$ cat src/rtl/sar_pkg.sv
// Shared types and defaults for the successive-approximation search controller.
package sar_pkg;

  localparam int unsigned SAR_WIDTH = 4;

  typedef enum logic [1:0] {
    IDLE   = 2'b00,
    SEARCH = 2'b01,
    DONE   = 2'b10
  } sar_state_t;

  // A well-behaved comparator reports exactly one of eq/lt/gt.
  function automatic logic rel_valid(input logic eq, input logic lt, input logic gt);
    return (eq & ~lt & ~gt) | (~eq & lt & ~gt) | (~eq & ~lt & gt);
  endfunction

endpackage

$ cat src/rtl/sar_search.sv
// MSB-first successive-approximation search against an external magnitude
// comparator; recovers the comparator's hidden operand through compare-only access.
module sar_search
  import sar_pkg::*;
#(
  parameter int unsigned WIDTH = SAR_WIDTH
) (
  input  logic             clk,
  input  logic             rst_n,
  input  logic             start,
  input  logic             cmp_eq,
  input  logic             cmp_lt,
  input  logic             cmp_gt,
  output logic [WIDTH-1:0] guess,
  output logic             busy,
  output logic             done,
  output logic [WIDTH-1:0] result,
  output logic             hit,
  output logic             err
);

  localparam int unsigned     KW   = (WIDTH > 2) ? $clog2(WIDTH) : 1;
  localparam logic [KW-1:0]   KTOP = KW'(WIDTH - 1);
  localparam logic [WIDTH-1:0] ONE = WIDTH'(1);
  localparam logic [WIDTH-1:0] MSB = ONE << (WIDTH - 1);

  sar_state_t       state, state_nxt;
  logic [WIDTH-1:0] acc, acc_nxt, acc_upd, probe;
  logic [KW-1:0]    k, k_nxt;
  logic [WIDTH-1:0] guess_nxt, result_nxt;
  logic             busy_nxt, done_nxt, hit_nxt, err_nxt;

  always_ff @(posedge clk or negedge rst_n) begin
    if (!rst_n) begin
      state  <= IDLE;
      acc    <= '0;
      k      <= KTOP;
      guess  <= '0;
      busy   <= 1'b0;
      done   <= 1'b0;
      result <= '0;
      hit    <= 1'b0;
      err    <= 1'b0;
    end else begin
      state  <= state_nxt;
      acc    <= acc_nxt;
      k      <= k_nxt;
      guess  <= guess_nxt;
      busy   <= busy_nxt;
      done   <= done_nxt;
      result <= result_nxt;
      hit    <= hit_nxt;
      err    <= err_nxt;
    end
  end

  // gt keeps the trial bit (acc takes the guess); lt drops it (acc unchanged).
  always_comb begin
    acc_upd = cmp_gt ? guess : acc;
    probe   = acc_upd | (ONE << (k - KW'(1)));
  end

  always_comb begin
    state_nxt  = state;
    acc_nxt    = acc;
    k_nxt      = k;
    guess_nxt  = guess;
    busy_nxt   = busy;
    done_nxt   = 1'b0;
    result_nxt = result;
    hit_nxt    = hit;
    err_nxt    = err;

    unique case (state)
      IDLE: begin
        if (start) begin
          acc_nxt   = '0;
          k_nxt     = KTOP;
          guess_nxt = MSB;
          busy_nxt  = 1'b1;
          hit_nxt   = 1'b0;
          err_nxt   = 1'b0;
          state_nxt = SEARCH;
        end
      end

      SEARCH: begin
        if (!rel_valid(cmp_eq, cmp_lt, cmp_gt)) begin
          err_nxt    = 1'b1;
          result_nxt = acc;
          busy_nxt   = 1'b0;
          state_nxt  = DONE;
        end else if (cmp_eq) begin
          hit_nxt    = 1'b1;
          result_nxt = guess;
          busy_nxt   = 1'b0;
          state_nxt  = DONE;
        end else begin
          acc_nxt = acc_upd;
          if (k != '0) begin
            k_nxt     = k - KW'(1);
            guess_nxt = probe;
          end else begin
            result_nxt = acc_upd;
            hit_nxt    = 1'b0;
            busy_nxt   = 1'b0;
            state_nxt  = DONE;
          end
        end
      end

      DONE: begin
        done_nxt  = 1'b1;
        state_nxt = IDLE;
      end

      default: state_nxt = IDLE;
    endcase
  end

endmodule

$ cat config.mk
export PLATFORM = asap7
export DESIGN_NAME = sar_search
export DESIGN_NICKNAME = d
export VERILOG_FILES = /design/src/rtl/sar_pkg.sv /design/src/rtl/sar_search.sv
export SDC_FILE = /design/constraint.sdc
export NUM_CORES = 1
export LEC_CHECK = 0
export BUFFER_PORTS_ARGS = -buffer_cell BUFx2_ASAP7_75t_R
export CELL_PAD_IN_SITES_DETAIL_PLACEMENT = 0
export CELL_PAD_IN_SITES_GLOBAL_PLACEMENT = 1
export CORE_AREA = 3 3 9 15.1
export CORNER = WC
export DETAILED_ROUTE_END_ITERATION = 10
export DIE_AREA = 0 0 12 18.1
export GPL_TIMING_DRIVEN = 0
export PLACE_DENSITY_LB_ADDON = 0.1
export SYNTH_ARGS = -nofsm -noshare
export SYNTH_HDL_FRONTEND = slang
export SYNTH_SLANG_ARGS = --single-unit
$ cat constraint.sdc
# times in ps, capacitances in fF
create_clock -name clk -period 380 [get_ports clk]
set_input_delay 0 -clock clk [delete_from_list [all_inputs] [get_ports clk]]
set_output_delay 0 -clock clk [all_outputs]
set_load 1 [all_outputs]
After elaboration in Yosys (flattened, before gate mapping)
Cells that the tools add are included.
- word-level logic and storage cells: 78
- output and inout port bits: 12
- flip-flop bits (word level): 20
- input port bits: 6
- add/sub/neg operators: 1
- reduce and logical (&&, ||, !) cells: 10
- bitwise logic cells: 12
- equality and inequality tests: 10
- shift operators: 1
- mux-type cells: 35
- operators by type and width (cell ; count):
    two-way mux 4 bit ; 11
    two-way mux 2 bit ; 8
    one-hot mux 4 bit (2 select lines) ; 2
    inequality test 2 bit, second input constant ; 5
    two-way mux 1 bit ; 9
    one-hot mux 2 bit (2 select lines) ; 2
    AND reduction 4 bit ; 2
    bitwise AND 1 bit ; 6
    inequality test 3 bit, second input constant ; 2
    one-hot mux 1 bit (2 select lines) ; 3
    AND reduction 3 bit ; 2
    AND reduction 5 bit ; 1
    inequality test 4 bit, second input constant ; 1
    bitwise OR 4 bit ; 1
    AND reduction 2 bit ; 2
    nonzero test 2 bit ; 2
    left shift 1 x 2 -> 4 bit, first input constant ; 1
    NOT 1 bit ; 3
    == test 2 x 1 -> 1 bit, second input constant ; 1
    == test 2 bit, second input constant ; 1
    zero test 2 bit ; 1
    bitwise OR 1 bit ; 2
    subtractor 2 x 1 -> 2 bit, second input constant ; 1

Logic depth before layout (Yosys ltp)
Gate-level depths: netlist (run 1).
- word-level depth: 7
- depth in mapped cells: 7
- depth with buffers taken out: 6

Least setup slack after synthesis (run 1)
Ideal clock, no wire load.
- kind: reg2reg
- from: reg state[0]
- to: reg guess[1]
- setup time: 34.7 ps
- arrival: 322.5 ps
- required time: 345.3 ps
- period minus slack after synthesis: 357.2 ps
- path slack: 22.8 ps
- buffers on the path: 0
- cell stages (with the launch flop): 7
- path through: DFFASRHQNx1 INVx1 AND3x1 AOI21x1 INVx4 OA211x2 AO21x2
- word-level cells in the longest chain between the ends: 3
- elaborated cells on any way between the ends: 9
- those cells by class: eq/ne (5); mux (1); reduce/logical (3)
- ends and longest elaborated chain (item ; RTL line ; text):
    start: declaration ; sar_search.sv:27 ; sar_state_t state, state_nxt;
    start signal: assignment ; sar_search.sv:45 ; state <= state_nxt;
    == test 2 x 1 -> 1 bit / zero test 2 bit (equally long branches) ; sar_search.sv:74 ; unique case (state)
    inequality test 2 bit (no line) / nonzero test 2 bit (equally long branches) ; - ;
    AND reduction 5 bit (no line) ; - ;
    end signal: assignment ; sar_search.sv:48 ; guess <= guess_nxt;
    end: declaration ; sar_search.sv:14 ; output logic [WIDTH-1:0] guess,
Several ways; a longest one is shown, not always the timed one.
A chain may end at the register's enable or synchronous reset.

Worst setup path after layout (run 1)
- from: reg state[0]
- to: reg k[0]
- word-level cells in the longest chain between the ends: 3
- elaborated cells on any way between the ends: 9
- those cells by class: eq/ne (5); mux (1); reduce/logical (3)
- ends and longest elaborated chain (item ; RTL line ; text):
    == test 2 x 1 -> 1 bit / zero test 2 bit (equally long branches) ; sar_search.sv:74 ;
    inequality test 2 bit (no line) / nonzero test 2 bit (equally long branches) ; - ;
    AND reduction 5 bit (no line) ; - ;
    end signal: assignment ; sar_search.sv:47 ; k <= k_nxt;
    end: declaration ; sar_search.sv:29 ; logic [KW-1:0] k, k_nxt;
Several ways; a longest one is shown, not always the timed one.

==> results of run 1 <==
[cell families after synthesis]
group / share of synthesized area (%)
AOI/OAI and AO/OA: 26.49
buffers and inverters: 7.883
DFF: 47.66
other: 0.2750
xor gates and xnor gates: 2.016
and+or+nand+nor: 15.67
[critical path, stage by stage, from the launching register on]
cell and delay, ps:
DFFASRHQNx1 108, BUFx2 42, AND3x1 42, AOI21x1 44, BUFx3 44, OR3x1 27, OA21x2 32
[cell usage in the layout (no fill, tap or decap), drive strengths merged, types with 5 or more instances in the layout]
cell and instances:
AOI21 5, TIEHI 20, AOI211 5, BUF 34, DFFASRHQN 20, INV 22
AND2 7, AO21 12, NAND2 6
[metrics by stage]
step / cell area (um^2) / setup WS [ps] / TNS [ps] / util, % / power, mW
floorplan: 16.74 / 22.84 / 0 / - / 0.1364
detailed placement: 20.41 / -17.04 / -51.73 / 29.60 / 0.1627
global route: 21.70 / 1.813 / 0 / 31.46 / 0.2007
CTS: 21.55 / 5.380 / 0 / 31.25 / 0.1922
finish: 21.70 / 13.19 / 0 / 31.46 / 0.1892
global placement: 20.41 / -16.89 / -42.80 / 29.60 / 0.1622
[final cells by class]
class	count	share of cell area [%]
buffer	3	1.142
clock buffer	3	1.411
inverter	22	4.704
multi-input combinational	66	32.39
sequential	20	34.95
tap	86	11.56
tie	20	4.032
timing repair buffer	28	9.812
[power breakdown]
group          total [mW]  internal (mW)  switching, mW  leakage [nW]
sequential         0.0792         0.0656         0.0136          44.3
combinational      0.0847         0.0406         0.0440           133
clock              0.0252         0.0112         0.0140          4.95
[worst max-delay path by stage]
stage | cells past startpoint | slack (ps) | startpoint | end
floorplan | 6 | 23 | state[0] | guess[1]
global placement | 5 | -17 | state[1] | guess[1]
detailed placement | 5 | -17 | state[1] | guess[1]
CTS | 6 | 5 | state[0] | result[2]
global route | 5 | 2 | state[1] | result[0]
finish | 6 | 13 | state[0] | k[0]
[state kept, by name, summed over array words and instances, names as in the netlist]
name    cells
acc         4
busy        1
done        1
err         1
guess       4
hit         1
k           2
result      4
state       2
[metal layers]
| metal | vias to the layer above | wire length [um] | GRT usage (%) |
|---|---|---|---|
| M1 | 452 | - | - |
| M2 | 620 | 123 | 3.687 |
| M3 | 41 | 205 | 4.905 |
| M4 | 13 | 27 | 0.9546 |
| M5 | 0 | 15 | 1.181 |
| M6 | 0 | 0 | 0 |
| M7 | - | 0 | 0 |
[what timing repair did]
item                                   CTS  global route
setup buffers                            2             2
hold buffers                             8             0
gates resized for setup                  1             0
endpoints found under the hold margin   26             0
setup endpoints to repair                7             4
==> flow_summary.json, run 1 <==
{
  "outcome": "completed",
  "synth_area_um2": 15.91,
  "skew_ps": 3.474,
  "fp-row-count": 43,
  "cts_buffer_depth": 2,
  "setup_violations": 0,
  "hold_depth": 4,
  "yosysUniqueCellTypes": 26,
  "ys.flop_type": "DFFASRHQNx1",
  "htreeDepth": 1,
  "via_count": 1126,
  "syn_inst": 112,
  "wl_per_cell_um": 1.504,
  "gp_congestion": 0.4782,
  "whs_endpoint": "acc[0]",
  "register_area_um2": 7.582,
  "dpl.hpwl_um": 303.9,
  "core_um2": 68.96,
  "antenna_cells": 0,
  "yosys.area.top_type_share_pct": 47.66,
  "cp.arrival_ps": 414,
  "r2r-start": "state[0]",
  "dieWidth_um": 12,
  "cts.clk_slew.worst_paths_ps": 32,
  "yosys_register_bits": 20,
  "clkLatencyLatePin_ps": 74,
  "dpl.cell_count": 233,
  "cts_buffers": 3,
  "critPathMaxFanout": 4,
  "rr_endpoint": "k[0]",
  "totalWireLength_um": 373,
  "first_global_vias": 1120,
  "drt_first_pass_iters": 4,
  "cp-start-kind": "flip-flop",
  "ys_warn_count": 1,
  "synth.area.top_cells": "DFFASRHQNx1 48%, AO21x1 6.0%, INVx1 5.8%, AOI211x1 5.5%, AND2x2 3.8%",
  "reg2reg_depth": 6,
  "async_flop_share_pct": 100.0,
  "min_from": "cmp_eq",
  "drv_slew": 0,
  "period_minus_slack_ps": 366.8,
  "port_buffers": 16,
  "cts_tree": "done",
  "fin_crit_sh_pct": 96.53,
  "grt.total_usage_pct": 2.208,
  "nets": 170,
  "ys_seq_area_share_pct": 47.66,
  "area_growth_syn_to_layout_pct": 36.39,
  "maxSlewHeadroom_pct": 55.62,
  "grt_start_max_net_pins": 21,
  "drv_cap": 0,
  "p_leak_nw": 182.5,
  "cts_sinks": 20,
  "hold_viol_final": 0,
  "ir_worst_vdd_uv": 1765,
  "drt_iter0_markers": 19,
  "die-area_um2": 217.2,
  "postSynthAreaPerCell_um2": 0.1420,
  "drive_above_1_share_pct": 32.10,
  "cts_root_buf": "BUFx4",
  "reg2reg_slack_ps": 13,
  "grt_first_pass_wirelength_um": 588,
  "yosysTopAreaCell": "DFFASRHQNx1",
  "io_pins": 18,
  "multi_input_area_um2": 7.028,
  "ant_nets": 0,
  "die_h_um": 18.10,
  "fin_cells": 248,
  "rsz0062_at_grt": "false",
  "synth_most_common_cell": "INVx1",
  "crit_required_ps": 427,
  "start_util_pct": 23.07,
  "worst_pin_slew_ps": 142.0,
  "grt-ovfl-total": 0,
  "worstSetupPathType": "flip-flop to flip-flop",
  "clock.fmax_mhz": 2726,
  "end_kind": "flip-flop",
  "n_fill_cell": 363,
  "hp-class": "input pin to flip-flop",
  "p_per_area_nw_per_um2": 8719,
  "remaining_drc_errors": 0,
  "synth_commonest_cells": "21 x INVx1, 20 x DFFASRHQNx1, 11 x AO21x1",
  "vias_per_cell": 4.540,
  "hold_ws_ps": 6.647
}
Note: power is estimated with default switching activity, not from simulation.
==> inputs of run 2 (changes only) <==
--- a/config.mk
+++ b/config.mk
@@ -8,10 +8,10 @@
 export BUFFER_PORTS_ARGS = -buffer_cell BUFx2_ASAP7_75t_R
 export CELL_PAD_IN_SITES_DETAIL_PLACEMENT = 0
 export CELL_PAD_IN_SITES_GLOBAL_PLACEMENT = 1
-export CORE_AREA = 3 3 9 15.1
+export CORE_AREA = 3 3 7.4 11.8
 export CORNER = WC
 export DETAILED_ROUTE_END_ITERATION = 10
-export DIE_AREA = 0 0 12 18.1
+export DIE_AREA = 0 0 10.4 14.8
 export GPL_TIMING_DRIVEN = 0
 export PLACE_DENSITY_LB_ADDON = 0.1
 export SYNTH_ARGS = -nofsm -noshare
==> flow_summary.json, run 2 (synthesized netlist as in run 1, its figures left out) <==
{
  "outcome": "completed",
  "cts_tree": "done",
  "start_util_pct": 43.45,
  "wl_m2_um": 113,
  "end_kind": "flip-flop",
  "gp_congestion": 0.5157,
  "first_global_vias": 1098,
  "fin_util_pct": 57.31,
  "cts.clk_slew.worst_paths_ps": 50,
  "die-area_um2": 153.9,
  "dpl.hpwl_um": 261.3,
  "drive_above_1_share_pct": 32.93,
  "grt_start_max_net_pins": 21,
  "fp-row-count": 31,
  "setup_violations": 0,
  "grt.total_usage_pct": 2.705,
  "drt_first_pass_iters": 2,
  "nets": 172,
  "multi_input_area_um2": 7.028,
  "clock.fmax_mhz": 2743,
  "cp.arrival_ps": 407,
  "critPathMaxFanout": 10,
  "fin_tns_setup_ps": 0,
  "worstSetupPathType": "flip-flop to flip-flop",
  "cp-start-kind": "flip-flop",
  "totalWireLength_um": 326,
  "fin_crit_sh_pct": 95.95,
  "path_common_cell": "AO21x1",
  "crit_required_ps": 422,
  "hp-class": "input pin to flip-flop",
  "core_um2": 36.61,
  "remaining_drc_errors": 0,
  "worst_pin_slew_ps": 137.3,
  "final_common_cell": "BUFx2",
  "cp_cell_sequence": "INVx2, NAND2x1, AO21x1, BUFx2, AOI211x1, AO21x1",
  "drv_cap": 0,
  "ant_nets": 0,
  "reg_top3": "acc: 4 flops, guess: 4 flops, result: 4 flops",
  "ir_worst_vdd_uv": 2677,
  "dpl.cell_count": 209,
  "vias_per_cell": 5.013,
  "hold_viol_final": 0,
  "area_growth_syn_to_layout_pct": 31.90,
  "wl_m4_um": 28,
  "grt-ovfl-total": 0,
  "cts_sinks": 20,
  "fin_cells": 226,
  "register_area_um2": 7.582,
  "power.total_mw": 0.1845,
  "cts_root_buf": "BUFx2",
  "wl_m3_um": 172,
  "htreeDepth": 1,
  "period_minus_slack_ps": 364.6,
  "via_count": 1133,
  "cts_buffers": 3,
  "n_fill_cell": 224,
  "cts_buffer_depth": 2,
  "p_leak_nw": 182.2,
  "drt_iter0_markers": 33,
  "rsz0062_at_grt": "false",
  "critical-path-slowest-cell": "DFFASRHQNx1",
  "grt_first_pass_wirelength_um": 534,
  "drv_slew": 0,
  "layout_common_cells": "33 x BUFx2, 20 x INVx1, 20 x DFFASRHQNx1, 20 x TIEHIx1, 11 x AO21x1",
  "hold_ws_ps": 3.301,
  "port_buffers": 16,
  "maxSlewHeadroom_pct": 57.08,
  "clkLatencyLatePin_ps": 68,
  "antenna_cells": 0,
  "wl_per_cell_um": 1.442,
  "slowest_delay_ps": 116,
  "dieWidth_um": 10.40,
  "io_pins": 18,
  "skew_ps": 6.171,
  "die_h_um": 14.80,
  "p_per_area_nw_per_um2": 8795
}
==> run 2: final timing paths <==
kind | start | end | slack (ps) | cells after the start
max in group asynchronous | rst_n | k[0] | 292 | 4
hold / removal | cmp_eq | acc[0] | 3 | 4
setup / recovery | state[0] | result[1] | 15 | 6
min in group asynchronous | rst_n | state[1] | 10 | 4
hold reg to reg | err | err | 85 | 1
setup reg to reg | state[0] | result[1] | 15 | 6
==> run 2: per-layer routing <==
metal / track usage (%) / part of all wire, % / vias up
M2: 5.099 / 35 / 613
M5: 0.9966 / 3.7 / 0
M1: - / - / 456
M4: 1.160 / 8.6 / 10
M3: 5.811 / 53 / 54
M7: 0 / 0 / -
M6: 0 / 0 / 0
==> run 2: what timing repair did <==
item	in CTS	in global routing
pin swaps	0	0
setup buffers	3	4
setup endpoints to repair	5	2
gates resized for setup	1	0
hold endpoints to repair	26	0
hold buffers	7	0
==> run 2: per-stage QoR <==
stage	instance area, um^2	setup slack [ps]
3_5_place_dp	19.71	-12.42
2_1_floorplan	16.74	22.84
3_3_place_gp	19.71	-14.11
4_1_cts	20.69	2.583
5_1_grt	20.98	1.961
6_report	20.98	15.39
==> run 2: cell type report <==
| cell class | count | area share (%) |
|---|---|---|
| Buffer | 3 | 1.181 |
| Tap cell | 62 | 8.617 |
| Multi-Input combinational cell | 66 | 33.50 |
| Tie cell | 20 | 4.170 |
| Timing Repair Buffer | 30 | 10.49 |
| Sequential cell | 20 | 36.14 |
| Clock buffer | 3 | 1.042 |
| Inverter | 22 | 4.864 |
==> run 2: report_power, final <==
group | switching, mW | internal [mW] | total [mW]
Combinational | 0.0454 | 0.0413 | 0.0868
Clock | 0.0138 | 0.00641 | 0.0202
Sequential | 0.0121 | 0.0653 | 0.0775
==> run 2: critical path: cells and delay by family (launching register included) <==
kind,cells,cell delay [ps]
buf+inv,2,81
simple gates,1,40
flops,1,116
compound gates,3,99
==> inputs of run 3 (changes only) <==
--- a/config.mk
+++ b/config.mk
@@ -8,10 +8,10 @@
 export BUFFER_PORTS_ARGS = -buffer_cell BUFx2_ASAP7_75t_R
 export CELL_PAD_IN_SITES_DETAIL_PLACEMENT = 0
 export CELL_PAD_IN_SITES_GLOBAL_PLACEMENT = 1
-export CORE_AREA = 3 3 7.4 11.8
+export CORE_AREA = 3 3 7.8 12.6
 export CORNER = WC
 export DETAILED_ROUTE_END_ITERATION = 10
-export DIE_AREA = 0 0 10.4 14.8
+export DIE_AREA = 0 0 10.8 15.6
 export GPL_TIMING_DRIVEN = 0
 export PLACE_DENSITY_LB_ADDON = 0.1
 export SYNTH_ARGS = -nofsm -noshare
==> constraint.sdc (replaced) <==
# times in ps, capacitances in fF
create_clock -name clk -period 380 [get_ports clk]
set_input_delay 0 -clock clk [delete_from_list [all_inputs] [get_ports clk]]
set_output_delay 0 -clock clk [all_outputs]
set_load 2 [all_outputs]
==> flow_summary.json, run 3 (synthesized netlist as in run 1, its figures left out) <==
{
  "cts_sinks": 20,
  "pwr-share-comb_pct": 48.6,
  "swShare_pct": 40.50,
  "critPathMaxFanout": 7,
  "p_seq_share_pct": 40.6,
  "cts.clk_slew.worst_paths_ps": 51,
  "period_minus_slack_ps": 366.0,
  "skew_ps": 5.365,
  "cts_buffers": 3,
  "multi_input_area_um2": 7.086,
  "stdcell_area_um2": 21.13,
  "dpl.hpwl_um": 283.4,
  "clkLatencyLatePin_ps": 67,
  "placed_area_um2": 19.89,
  "htreeDepth": 1,
  "p_clk_share_pct": 10.8,
  "clock.fmax_mhz": 2733,
  "start_util_pct": 36.46,
  "drv_slew": 0,
  "final_common_cell": "BUFx2",
  "port_buffers": 16,
  "grt_start_max_net_pins": 21,
  "nets": 170,
  "via_count": 1144,
  "drv_cap": 0,
  "die-area_um2": 168.5,
  "register_area_um2": 7.582,
  "fin_ws_ps": 14.04,
  "drive_above_1_share_pct": 32.10,
  "worst_pin_slew_ps": 142.5,
  "hold_viol_final": 0,
  "die_h_um": 15.60,
  "dieWidth_um": 10.80,
  "grt_first_pass_wirelength_um": 560,
  "core_um2": 43.62,
  "drt_iter0_markers": 16,
  "first_global_vias": 1151,
  "rsz0062_at_grt": "false",
  "cp-start-kind": "flip-flop",
  "critical-path-slowest-cell": "DFFASRHQNx1",
  "wl_per_cell_um": 1.526,
  "place_ws_ps": -8.578,
  "gp_congestion": 0.5066,
  "hp-class": "input pin to flip-flop",
  "vias_per_cell": 4.974,
  "layout_common_cells": "30 x BUFx2, 21 x INVx1, 20 x DFFASRHQNx1, 20 x TIEHIx1, 11 x AO21x1",
  "antenna_cells": 0,
  "grt.total_usage_pct": 2.621,
  "intPower_mw": 0.1133,
  "fin_crit_sh_pct": 96.31,
  "totalWireLength_um": 351,
  "p_per_area_nw_per_um2": 9026,
  "end_kind": "flip-flop",
  "io_pins": 18,
  "setup_violations": 0,
  "area_growth_syn_to_layout_pct": 32.81,
  "cp.arrival_ps": 409,
  "ir_worst_vdd_uv": 4302,
  "cts_root_buf": "BUFx2",
  "p_leak_nw": 181.2,
  "fp-row-count": 34,
  "cp_cell_sequence": "INVx1, AND3x1, AOI21x1, INVx4, OA211x2, AO21x2",
  "crit_required_ps": 423,
  "n_fill_cell": 263,
  "remaining_drc_errors": 0,
  "grt-ovfl-total": 0,
  "maxSlewHeadroom_pct": 55.46,
  "drt_first_pass_iters": 2,
  "slowest_delay_ps": 103,
  "ant_nets": 0,
  "cts_buffer_depth": 2,
  "worstSetupPathType": "flip-flop to flip-flop",
  "power.net_switching_mw": 0.07723,
  "hold_ws_ps": 5.744,
  "cts_tree": "done",
  "outcome": "completed",
  "reg_top3": "acc: 4 flops, guess: 4 flops, result: 4 flops"
}
-- run 3: cell count changes in the layout (fill, tap and decap cells not counted), sizes merged --
cell  change
BUF       -2
-- run 3: per-stage QoR --
stage	cells	total power, mW	setup TNS (ps)	util (%)
floorplan	131	0.1413	0	-
global placement	215	0.1659	-12.39	45.59
detailed placement	215	0.1669	-13.86	45.59
CTS	230	0.1927	0	48.30
global route	230	0.2006	0	48.43
finish	230	0.1907	0	48.43
-- run 3: critical path: cells and delay by family, from the launching register on --
| kind | cells | cell delay, ps |
|---|---|---|
| and+or+nand+nor | 1 | 64 |
| DFF | 1 | 103 |
| buffers and inverters | 2 | 74 |
| AOI/OAI and AO/OA | 3 | 98 |
-- run 3: per-layer routing --
metal | part of all wire [%] | routed length, um | GRT usage [%] | vias up
M2 | 32 | 113 | 4.410 | 644
M7 | 0 | 0 | 0 | -
M3 | 56 | 198 | 5.921 | 33
M5 | 4.6 | 16 | 1.120 | 0
M6 | 0 | 0 | 0 | 0
M1 | - | - | - | 452
M4 | 6.8 | 24 | 1.147 | 15
-- run 3: power groups by stage --
stage | combinational (mW) | sequential [mW] | clock (mW)
final | 0.0926 | 0.0775 | 0.0206
after global routing | 0.0990 | 0.0789 | 0.0227
after CTS | 0.0941 | 0.0775 | 0.0210
after detailed placement | 0.0861 | 0.0808 | 0
after global placement | 0.0856 | 0.0803 | 0
after floorplan | 0.0626 | 0.0787 | 0
-- run 3: layout make-up --
cell class	count	share of cell area (%)
multi-input cells	66	33.54
repair buffers	28	10.08
clock buffers	3	1.035
well taps	68	9.386
flip-flops and latches	20	35.89
plain buffers	3	1.173
tie cells	20	4.141
inverters	22	4.762
-- run 3: path summary, 6_finish.rpt --
kind                       startpoint  endpoint  slack [ps]  cells past startpoint
max                          state[0]  guess[1]          14                      6
min                            cmp_eq    acc[0]           6                      4
max reg2reg                  state[0]  guess[1]          14                      6
min reg2reg                       err       err          83                      1
max in group asynchronous       rst_n      k[0]         290                      4
min in group asynchronous       rst_n  state[0]          10                      4
-- run 3: repair_timing --
action	in CTS	in global routing
hold endpoints to repair	26	0
setup buffers	5	0
setup endpoints to repair	5	3
hold buffers	7	0
gates resized for setup	0	1
